`config.mk`:
```
export PLATFORM = ihp-sg13g2
export DESIGN_NAME = jk_excitation_counter
export DESIGN_NICKNAME = d
export VERILOG_FILES = /design/src/rtl/lab_ff_pkg.sv /design/src/rtl/jk_cell.sv /design/src/rtl/jk_excitation_counter.sv
export SDC_FILE = /design/constraint.sdc
export NUM_CORES = 1
export LEC_CHECK = 0
export BUFFER_PORTS_ARGS = -buffer_cell sg13g2_buf_2
export CELL_PAD_IN_SITES_DETAIL_PLACEMENT = 2
export CELL_PAD_IN_SITES_GLOBAL_PLACEMENT = 2
export CORE_AREA = 25 25 88 91
export CTS_BUF_LIST = sg13g2_buf_16
export DETAILED_ROUTE_END_ITERATION = 12
export DIE_AREA = 0 0 113 116
export PLACE_DENSITY = 0.78
export SETUP_SLACK_MARGIN = 0.3
export SLEW_MARGIN = 30
export SYNTH_ARGS = -nofsm -noshare
export SYNTH_HDL_FRONTEND = slang
export SYNTH_SLANG_ARGS = --single-unit
export TNS_END_PERCENT = 10
```
`constraint.sdc`:
```
create_clock -name clk -period 3.2 [get_ports clk]
set_clock_uncertainty 0.05 [all_clocks]
set_input_delay 0.96 -clock clk [delete_from_list [all_inputs] [get_ports clk]]
set_output_delay 0.96 -clock clk [all_outputs]
set_load 0.01 [all_outputs]
```
`src/rtl/lab_ff_pkg.sv`:
```
// Shared definitions for the flip-flop lab chain: JK input encodings and
// the excitation function that recovers J/K from a present/next bit pair.
package lab_ff_pkg;

  // {J,K} encodings as driven into a JK cell
  localparam logic [1:0] JK_HOLD = 2'b00;
  localparam logic [1:0] JK_CLR  = 2'b01;
  localparam logic [1:0] JK_SET  = 2'b10;
  localparam logic [1:0] JK_TOG  = 2'b11;

  // Inverse of the JK characteristic. Don't-cares are resolved to 0, so
  // a bit that keeps its value always gets HOLD and toggle is never produced.
  function automatic logic [1:0] jk_excite(input logic q_bit, input logic nxt_bit);
    logic [1:0] jk;
    case ({q_bit, nxt_bit})
      2'b01:   jk = JK_SET;
      2'b10:   jk = JK_CLR;
      default: jk = JK_HOLD;
    endcase
    return jk;
  endfunction

endpackage

```
`src/rtl/jk_cell.sv`:
```
// Single JK storage bit, updated on the falling clock edge.
module jk_cell
  import lab_ff_pkg::*;
(
  input  logic clk,
  input  logic reset,
  input  logic j,
  input  logic k,
  output logic q
);

  // JK characteristic: hold / clear / set / toggle; reset wins over J/K
  always_ff @(negedge clk) begin
    if (reset) begin
      q <= 1'b0;
    end else begin
      case ({j, k})
        JK_HOLD: q <= q;
        JK_CLR:  q <= 1'b0;
        JK_SET:  q <= 1'b1;
        default: q <= ~q;
      endcase
    end
  end

endmodule

```
`src/rtl/jk_excitation_counter.sv`:
```
// Up/down modulo-N counter whose state lives in JK cells. The next count is
// computed as a target value, then turned into per-bit J/K via excitation
// logic; the cells are the only path by which the count changes.
module jk_excitation_counter
  import lab_ff_pkg::*;
#(
  parameter int WIDTH   = 4,
  parameter int MODULUS = 10
) (
  input  logic             clk,
  input  logic             reset,
  input  logic             en,
  input  logic             up_dn,
  input  logic             load,
  input  logic [WIDTH-1:0] din,
  output logic [WIDTH-1:0] q,
  output logic [WIDTH-1:0] j_out,
  output logic [WIDTH-1:0] k_out,
  output logic             tc,
  output logic             load_err
);

  generate
    if (MODULUS < 2 || MODULUS > (1 << WIDTH)) begin : g_bad_modulus
      $error("jk_excitation_counter: MODULUS must lie in 2..2**WIDTH");
    end
  endgenerate

  // Highest count value, and the modulus widened by one bit so that
  // MODULUS == 2**WIDTH still compares correctly against din.
  localparam logic [WIDTH-1:0] MAX_VAL = WIDTH'(MODULUS - 1);
  localparam logic [WIDTH:0]   MOD_EXT = (WIDTH + 1)'(MODULUS);

  logic [WIDTH-1:0] nxt;
  logic             load_bad;

  // Target next state: load beats count beats hold; an out-of-range load
  // parks the counter at zero and flags the error.
  always_comb begin
    nxt      = q;
    load_bad = 1'b0;
    if (load) begin
      if ({1'b0, din} < MOD_EXT) begin
        nxt = din;
      end else begin
        nxt      = '0;
        load_bad = 1'b1;
      end
    end else if (en) begin
      if (up_dn) begin
        nxt = (q == MAX_VAL) ? '0 : q + WIDTH'(1);
      end else begin
        nxt = (q == '0) ? MAX_VAL : q - WIDTH'(1);
      end
    end
  end

  // Per-bit excitation: derive J/K that move each cell from q to nxt
  always_comb begin
    j_out = '0;
    k_out = '0;
    for (int i = 0; i < WIDTH; i++) begin
      {j_out[i], k_out[i]} = jk_excite(q[i], nxt[i]);
    end
  end

  // Storage: one JK cell per count bit
  genvar gi;
  generate
    for (gi = 0; gi < WIDTH; gi++) begin : g_cells
      jk_cell u_cell (
        .clk   (clk),
        .reset (reset),
        .j     (j_out[gi]),
        .k     (k_out[gi]),
        .q     (q[gi])
      );
    end
  endgenerate

  // Terminal count: about to wrap in the current direction, suppressed by
  // load and by reset
  always_comb begin
    tc = ~reset & en & ~load &
         ((up_dn & (q == MAX_VAL)) | (~up_dn & (q == '0)));
  end

  // Illegal-load flag: one cycle after the offending load, cleared otherwise
  always_ff @(negedge clk) begin
    if (reset) begin
      load_err <= 1'b0;
    end else begin
      load_err <= load_bad;
    end
  end

endmodule

```
==> results of run 1 <==
[repair_timing]
action | 4_1_cts | 5_1_grt
setup endpoints to repair | 18 | 19
gates cloned | 0 | 0
setup buffers | 9 | 6
resized for setup | 7 | 6
pin swaps | 2 | 3
hold buffers | 0 | 0
[stage by stage]
step | instance area [µm²] | instances | utilization [%]
final | 1769 | 165 | 44.12
after global routing | 1769 | 165 | 44.12
after CTS | 1702 | 159 | 42.44
after detailed placement | 1457 | 142 | 36.33
after global placement | 1457 | 142 | 36.33
after floorplan | 1225 | 99 | -
[metal layers]
| metal | track usage (%) | vias to the layer above | wire [µm] |
|---|---|---|---|
| Metal4 | 0.4571 | 0 | 243 |
| Metal1 | - | 448 | - |
| Metal2 | 15.93 | 481 | 3034 |
| Metal3 | 6.439 | 33 | 1808 |
| Metal5 | 0 | - | 0 |
[registers in the layout, indices dropped and copies added, names as in the netlist]
register,flops
load_err,1
g_cells.u_cell.q,4
[final timing paths]
path / startpoint / to / slack [ns] / cells past startpoint
setup / recovery: up_dn / g_cells[2].u_cell.q$_SDFFE_NP0N_ / -0.61 / 14
hold / removal: g_cells[1].u_cell.q$_SDFFE_NP0N_ / g_cells[1].u_cell.q$_SDFFE_NP0N_ / 0.51 / 3
setup reg to reg: g_cells[1].u_cell.q$_SDFFE_NP0N_ / g_cells[2].u_cell.q$_SDFFE_NP0N_ / 1.59 / 13
hold reg to reg: g_cells[1].u_cell.q$_SDFFE_NP0N_ / g_cells[1].u_cell.q$_SDFFE_NP0N_ / 0.51 / 3
[worst min-delay path, stage by stage (launching register included)]
cell,delay [ns]
dfrbpq_2,0.24
buf_1,0.13
a21oi_1,0.08
a221oi_1,0.08
[cell families after synthesis]
family / share of synthesized area, %
AO/OA/AOI/OAI: 17.68
XOR/XNOR: 3.693
buffers and inverters: 25.69
flip-flops: 20.77
other: 0.6154
AND/OR/NAND/NOR: 31.54
[final cells by class]
type                            instances  area (µm²)  share of cell area, %
Timing Repair Buffer                   76       611.5                  34.56
Clock inverter                          6       32.66                  1.846
Clock buffer                            3       136.1                  7.692
Tie cell                                5       36.29                  2.051
Sequential cell                         5       252.2                  14.26
Multi-Input combinational cell         62       653.2                  36.92
Inverter                                8       47.17                  2.667
[cells in the mapped netlist, drive strengths merged]
cell	instances	area [µm²]
buf	18	254.0
a21oi	9	81.65
inv	9	48.99
nor2	9	65.32
nand2	7	54.43
nor3	6	61.69
dfrbpq	5	244.9
a221oi	4	58.06
o21ai	4	36.29
a22oi	3	32.55
nand2b	3	27.22
or2	3	27.22
or3	3	39.92
nor4	2	32.66
xor2	2	29.03
and2	1	9.072
and3	1	12.70
nand3	1	9.072
nand3b	1	12.70
nand4	1	10.89
nor2b	1	9.072
tiehi	1	7.258
xnor2	1	14.52
[power by group]
group          switching, W  internal, W
registers        0.00000467    0.0000903
clock network     0.0000539     0.000142
logic             0.0000469    0.0000358
==> metrics, run 1 <==
outcome finished, violations left; failing checks negative setup slack; ant diodes 0; initial core utilization 29.41%; Final ANT Viol Nets 0; number of synthesized register bits 5; Worst setup EP type register; Cell variety after synth 30; die width 113 µm; largest net degree at the start of global routing 9; full die area 13110 µm²; RSZ-0062 raised after global routing yes; startpoint types primary input; final setup TNS -5.020 ns; dpl ws -0.3290 ns; DR iter-0 viols 77; max-fanout violation count 0; Top cell by count, worst path buf_1; Worst Path Max Fanout 6; Min-Delay Path Class reg2reg; Max-cap violations 0; Mapped Area 1179 µm²; Total Wirelength 5087 µm; Seq/Total Area, Yosys 20.77%; H-tree depth 1; PnR worst setup slack -0.6112 ns; crit path max-delay cell type a221oi_1; Routability Congestion 0.5169; Hold Fails Final Rpt 0; WP buf/inv 9; first-pass GRT wire length 7509 µm; peak supply drop 0.001909 V; CTS root buf buf_16; clock buffer depth 2; Hold WS 0.5148 ns; Num CTS Buffers 3; Top Ports 23; Tapcells 0; total vias in the final route 962; Leak 143.4 nW; WL per Instance 30.83 µm; Arr. time, crit path 2.20 ns; CTS tree built; Worst-Skew Late Latency 0.19 ns; post-synthesis cell count 95; commonest non-fill, non-tap cell in the layout buf_1; Largest stage delay, worst path 0.20 ns; die height 116 µm; crit-path cells buf_4 -> and3_1 -> nor3_1 -> a221oi_1 -> o21ai_1 -> buf_1 -> buf_1 -> buf_1 -> buf_1 -> buf_1 -> buf_1 -> buf_1 -> buf_2 -> nor2_2; Core ar. 4010 µm²; # rows 17; Pre-antenna DRT Iters 4; Port Buf Inserts 22; area delta synth->final 50.00%; Nets 175; HPWL reported at the end of detailed placement 3238 µm; drt drc 0; Yosys warnings 1; grt ovf 0; most frequent cells in the layout 46 x buf_1, 29 x buf_2, 12 x inv_1; initial antenna violation count 0; GRT Total Usage 5.448%; Final setup viols 13; share of layout cells above drive strength 1 29.70%; CP delay by family, top buffers and inverters; number of global-route vias before repair 958; Final Power 0.0003741 W; worst setup path category in2reg; Clock Sink Count 5; Filler cells 307; Slew Viols, Final 0; post-synthesis average cell area 12.41 µm²; Rel. slew slack 90.78%; drt via density 5.830; worst slew pin tran 0.2313 ns; CTS clock-pin slew for the worst setup and hold paths 0.06 ns; Req. time, crit path 1.59 ns; pwr/cell area 211.5 nW/µm²
Power figures use the tool's default switching activity.
==> inputs of run 2 (changes only) <==
CELL_PAD_IN_SITES_DETAIL_PLACEMENT = unset   (was 2)
CELL_PAD_IN_SITES_GLOBAL_PLACEMENT = unset   (was 2)
CORE_AREA = unset   (was 25 25 88 91)
CORE_MARGIN = 25   (was unset)
CORE_UTILIZATION = 27   (was unset)
DIE_AREA = unset   (was 0 0 113 116)
PLACE_DENSITY = 0.45   (was 0.78)
==> run 2 against run 1 <==
The run still ends with negative setup slack unresolved; via count down 19%; total power down 6.8%; setup slack better by 0.18 ns; non-clock buffer count down 13; flip-flop and latch count unchanged; core utilization down 1.6 points; final cell count down 7.9%; clock power down 9%; die area up 2.8%; critical path depth down 8; register-to-register slack better by 0.59 ns; count of clock-buffer cells in the layout unchanged; largest power group unchanged; highest routed layer unchanged.
==> metrics, run 2 (synthesis results as in run 1) <==
peak supply drop 0.001766 V; RSZ-0062 raised after global routing yes; Total Wirelength 3213 µm; WP buf/inv 1; failing checks negative setup slack; worst slew pin tran 0.1479 ns; Comb pwr share 21.5%; final cell count without fillers 152; Clock Sink Count 5; Clk pwr share 51.4%; biggest regs g_cells.u_cell.q (4), load_err (1); Req. time, crit path 2.19 ns; switching part of the total power 22.45%; CTS tree built; most frequent cells in the layout 32 x buf_1, 26 x buf_2, 12 x inv_1; Tapcells 0; Num CTS Buffers 3; post-route cell area 1785 µm²; DR iter-0 viols 29; Min-Delay Path Class reg2reg; startpoint types register; Nets 162; GRT Total Usage 3.276%; Worst setup EP type output pin; Routability Congestion 0.4790; area of the multi-input gates 678.6 µm²; Largest Register g_cells.u_cell.q; commonest non-fill, non-tap cell in the layout buf_1; Rel. slew slack 94.10%; Largest register FFs 4; worst setup path category reg2out; Filler cells 282; WL per Instance 21.14 µm; area delta synth->final 51.38%; Port Buf Inserts 22; outcome finished, violations left; max-fanout violation count 0; dpl ws -0.2741 ns; Top Ports 23; P_int 0.0002704 W; Hold WS 0.4378 ns; die height 116.1 µm; CTS clock-pin slew for the worst setup and hold paths 0.02 ns; Largest stage delay, worst path 0.23 ns; Max-cap violations 0; share of layout cells above drive strength 1 34.87%; CP delay by family, top simple AND/OR/NAND/NOR gates; clock buffer depth 2; Core ar. 4195 µm²; crit path max-delay cell type dfrbpq_2; ant diodes 0; H-tree depth 1; pwr/cell area 195.4 nW/µm²; number of global-route vias before repair 775; Inst Count DP 140; register area 252.2 µm²; Sequential Power Share 27.1%; final setup TNS -3.079 ns; PnR worst setup slack -0.4307 ns; dpl cell area 1442 µm²; die width 116.1 µm; largest net degree at the start of global routing 9; drt drc 0; initial antenna violation count 0; Arr. time, crit path 2.62 ns; cts hold-fix bufs 0; # rows 17; grt ovf 0; Worst-Skew Late Latency 0.16 ns; Hold Fails Final Rpt 0; total vias in the final route 777; Final setup viols 12; crit-path cells and3_1 -> nor3_1 -> a221oi_1 -> o21ai_1 -> nor2_1 -> buf_2; initial core utilization 28.11%; Slew Viols, Final 0; NetSw 0.00007829 W; HPWL reported at the end of detailed placement 2668 µm; drt via density 5.112; Worst Path Max Fanout 8; CTS root buf buf_16; Final ANT Viol Nets 0; Pre-antenna DRT Iters 4; Leak 160.4 nW; full die area 13480 µm²; first-pass GRT wire length 5004 µm
[run 2: path summary, 6_finish.rpt]
| check | startpoint | endpoint | slack (ns) | cells after the start |
|---|---|---|---|---|
| max | g_cells[0].u_cell.q$_SDFFE_NP0N_ | j_out[2] | -0.43 | 6 |
| min | g_cells[3].u_cell.q$_SDFFE_NP0N_ | g_cells[3].u_cell.q$_SDFFE_NP0N_ | 0.44 | 4 |
| max reg2reg | g_cells[0].u_cell.q$_SDFFE_NP0N_ | g_cells[3].u_cell.q$_SDFFE_NP0N_ | 2.18 | 8 |
| min reg2reg | g_cells[3].u_cell.q$_SDFFE_NP0N_ | g_cells[3].u_cell.q$_SDFFE_NP0N_ | 0.44 | 4 |
[run 2: worst min-delay path: stages (launching register included)]
cell and delay, ns:
dfrbpq_2 0.20, nor3_2 0.05, buf_1 0.07, a22oi_1 0.06, a21oi_1 0.07
[run 2: power groups by stage]
| stage | logic, W | registers (W) | clock network, W |
|---|---|---|---|
| 2_1_floorplan | 0.0000469 | 0.0000923 | 0.00000784 |
| 3_3_place_gp | 0.0000636 | 0.0000945 | 0.00000784 |
| 3_5_place_dp | 0.0000641 | 0.0000947 | 0.00000784 |
| 4_1_cts | 0.0000726 | 0.0000948 | 0.000181 |
| 5_1_grt | 0.0000834 | 0.0000950 | 0.000189 |
| 6_report | 0.0000750 | 0.0000946 | 0.000179 |
[run 2: layer usage]
metal   part of all wire (%)  GRT usage, %  wire length, µm
Metal2                    55         8.936             1773
Metal3                    40         4.680             1284
Metal4                   4.8             0              155
Metal5                     0             0                0
[run 2: what timing repair did]
item                       in CTS  in global routing
setup buffers                   2                  2
pin swaps                       5                  3
resized for setup              18                  5
setup endpoints to repair      19                 19
[run 2: final cells by class]
class	count	share of cell area, %
Timing Repair Buffer	63	33.54
Inverter	8	2.846
Clock inverter	6	1.829
Sequential cell	5	14.13
Tie cell	5	2.033
Clock buffer	3	7.622
Multi-Input combinational cell	62	38.01
[run 2: metrics by stage]
stage	util [%]	total power [W]
3_3_place_gp	34.39	0.0001660
5_1_grt	42.56	0.0003677
6_report	42.56	0.0003488
2_1_floorplan	-	0.0001470
3_5_place_dp	34.39	0.0001666
4_1_cts	41.52	0.0003483
==> inputs of run 3 (changes only) <==
BUFFER_PORTS_ARGS = -buffer_cell sg13g2_buf_4   (was -buffer_cell sg13g2_buf_2)
==> run 3 against run 2 <==
The run still ends with negative setup slack unresolved; sequential power is essentially flat; combinational power rose by 18%; total power rose by 3.5%; global-route usage is 0.16 points lower; register-to-register slack got worse by 0.38 ns; critical path depth is 1 higher; core utilization up 4.7 points; final cell count is 9.2% higher; worst hold slack better by 0.043 ns; setup slack worse by 0.069 ns; first-iteration DRC count is 31% higher; critical endpoint is now k_out[2]; largest power group unchanged.
==> metrics, run 3 (synthesis results as in run 1) <==
Req. time, crit path 2.19 ns; DR iter-0 viols 38; die width 116.1 µm; wire length on Metal4 20 µm; max-fanout violation count 0; Final ANT Viol Nets 0; initial core utilization 28.11%; Largest Register g_cells.u_cell.q; drt via density 4.711; Total Wirelength 3044 µm; CTS clock-pin slew for the worst setup and hold paths 0.02 ns; DR WL Metal3 1280 µm; NetSw 0.00007841 W; wl on Metal2 1736 µm; Inst Count DP 142; Largest register FFs 4; CTS root buf buf_16; r2r setup slk 1.80 ns; H-tree depth 1; outcome finished, violations left; switching part of the total power 21.72%; Pre-antenna DRT Iters 4; Rel. slew slack 93.68%; share of layout cells above drive strength 1 27.11%; Port Buf Inserts 22; Max-cap violations 0; Worst setup EP type output pin; Final Power 0.0003610 W; Arr. time, crit path 2.69 ns; area delta synth->final 68.15%; Tapcells 0; initial antenna violation count 0; pwr/cell area 182.0 nW/µm²; Num CTS Buffers 3; worst setup path category reg2out; Clk pwr share 49.3%; commonest non-fill, non-tap cell in the layout buf_1; Hold Fails Final Rpt 0; dpl ws -0.2955 ns; Core ar. 4195 µm²; Worst-Skew Late Latency 0.16 ns; Slew Viols, Final 0; Hold Crit Depth 4; Comb pwr share 24.5%; Final setup viols 12; worst r2r dst g_cells[2].u_cell.q$_SDFFE_NP0N_; CTS tree built; die height 116.1 µm; biggest regs g_cells.u_cell.q (4), load_err (1); largest net degree at the start of global routing 9; Hold WS 0.4808 ns; PnR worst setup slack -0.5001 ns; Worst R2R Path Depth 13; failing checks negative setup slack; Min-Delay Path Class reg2reg; full die area 13480 µm²; peak supply drop 0.003508 V; Leak 156.6 nW; Nets 176; Routability Congestion 0.4758; Top Ports 23; worst slew pin tran 0.1585 ns; first-pass GRT wire length 4881 µm; Min-Delay Startpoint g_cells[3].u_cell.q$_SDFFE_NP0N_; final core utilization 47.28%; drt drc 0; Sequential Power Share 26.2%; final cell count without fillers 166; total vias in the final route 782; number of global-route vias before repair 797; RSZ-0062 raised after global routing yes; WL per Instance 18.34 µm; Hold Path End g_cells[3].u_cell.q$_SDFFE_NP0N_; Clock Sink Count 5; most frequent cells in the layout 49 x buf_1, 19 x buf_4, 12 x inv_1; HPWL reported at the end of detailed placement 2440 µm; Worst Path Max Fanout 8; ant diodes 0; GRT Total Usage 3.121%; # rows 17; grt ovf 0; worst r2r src g_cells[0].u_cell.q$_SDFFE_NP0N_; P_int 0.0002824 W; startpoint types register; clock buffer depth 2
-- run 3: changes by cell type in the layout (fill, tap and decap cells not counted), moves of 5 or more --
| cell | previous run | this run |
|---|---|---|
| buf_1 | 32 | 49 |
| buf_8 | 3 | 8 |
| buf_2 | 26 | 1 |
| buf_4 | 1 | 19 |
-- run 3: metal layers --
metal   part of all wire [%]  track usage, %  vias up
Metal5                  0.20               0        -
Metal2                    57           7.917      323
Metal3                    42           4.914        8
Metal1                     -               -      449
Metal4                  0.66               0        2
-- run 3: critical path, stage by stage, from the launching register on --
cell and delay (ns):
dfrbpq_2 0.21, buf_1 0.09, nor3_2 0.11, a221oi_1 0.09, o21ai_1 0.13, buf_1 0.11
and2_1 0.09, buf_4 0.09
-- run 3: power by group through the flow --
stage,Sequential (W),Clock [W],Combinational (W)
finish,0.0000946,0.000178,0.0000886
global route,0.0000951,0.000187,0.0000979
CTS,0.0000950,0.000179,0.0000834
detailed placement,0.0000945,0.00000784,0.0000715
global placement,0.0000943,0.00000784,0.0000719
floorplan,0.0000923,0.00000784,0.0000469
-- run 3: worst max-delay path by stage --
| stage | start | end | slack [ns] | cells past startpoint |
|---|---|---|---|---|
| floorplan | g_cells[0].u_cell.q$_SDFFE_NP0N_ | k_out[2] | -0.20 | 7 |
| global placement | g_cells[0].u_cell.q$_SDFFE_NP0N_ | j_out[2] | -0.29 | 6 |
| detailed placement | g_cells[1].u_cell.q$_SDFFE_NP0N_ | k_out[2] | -0.30 | 6 |
| CTS | g_cells[0].u_cell.q$_SDFFE_NP0N_ | j_out[2] | -0.43 | 6 |
| global route | g_cells[0].u_cell.q$_SDFFE_NP0N_ | j_out[2] | -0.59 | 7 |
| finish | g_cells[0].u_cell.q$_SDFFE_NP0N_ | k_out[2] | -0.50 | 7 |
-- run 3: repair_timing --
action / 4_1_cts / 5_1_grt
gates resized for setup: 14 / 3
endpoints found under the setup margin: 18 / 19
setup buffers: 10 / 6
hold buffers: 0 / 0
pin swaps: 8 / 2
-- run 3: final cells by class --
type / instances / area, µm²
Timing Repair Buffer: 77 / 829.2
Multi-Input combinational cell: 62 / 649.6
Tie cell: 5 / 36.29
Clock buffer: 3 / 136.1
Sequential cell: 5 / 252.2
Clock inverter: 6 / 32.66
Inverter: 8 / 47.17
Fill cell: 253 / 2212
-- run 3: stage by stage --
step                TNS [ns]  instance area [µm²]
global route          -4.741                 1983
floorplan             -1.035                 1225
detailed placement    -2.155                 1580
global placement      -2.136                 1580
CTS                   -3.403                 1914
finish                -3.719                 1983
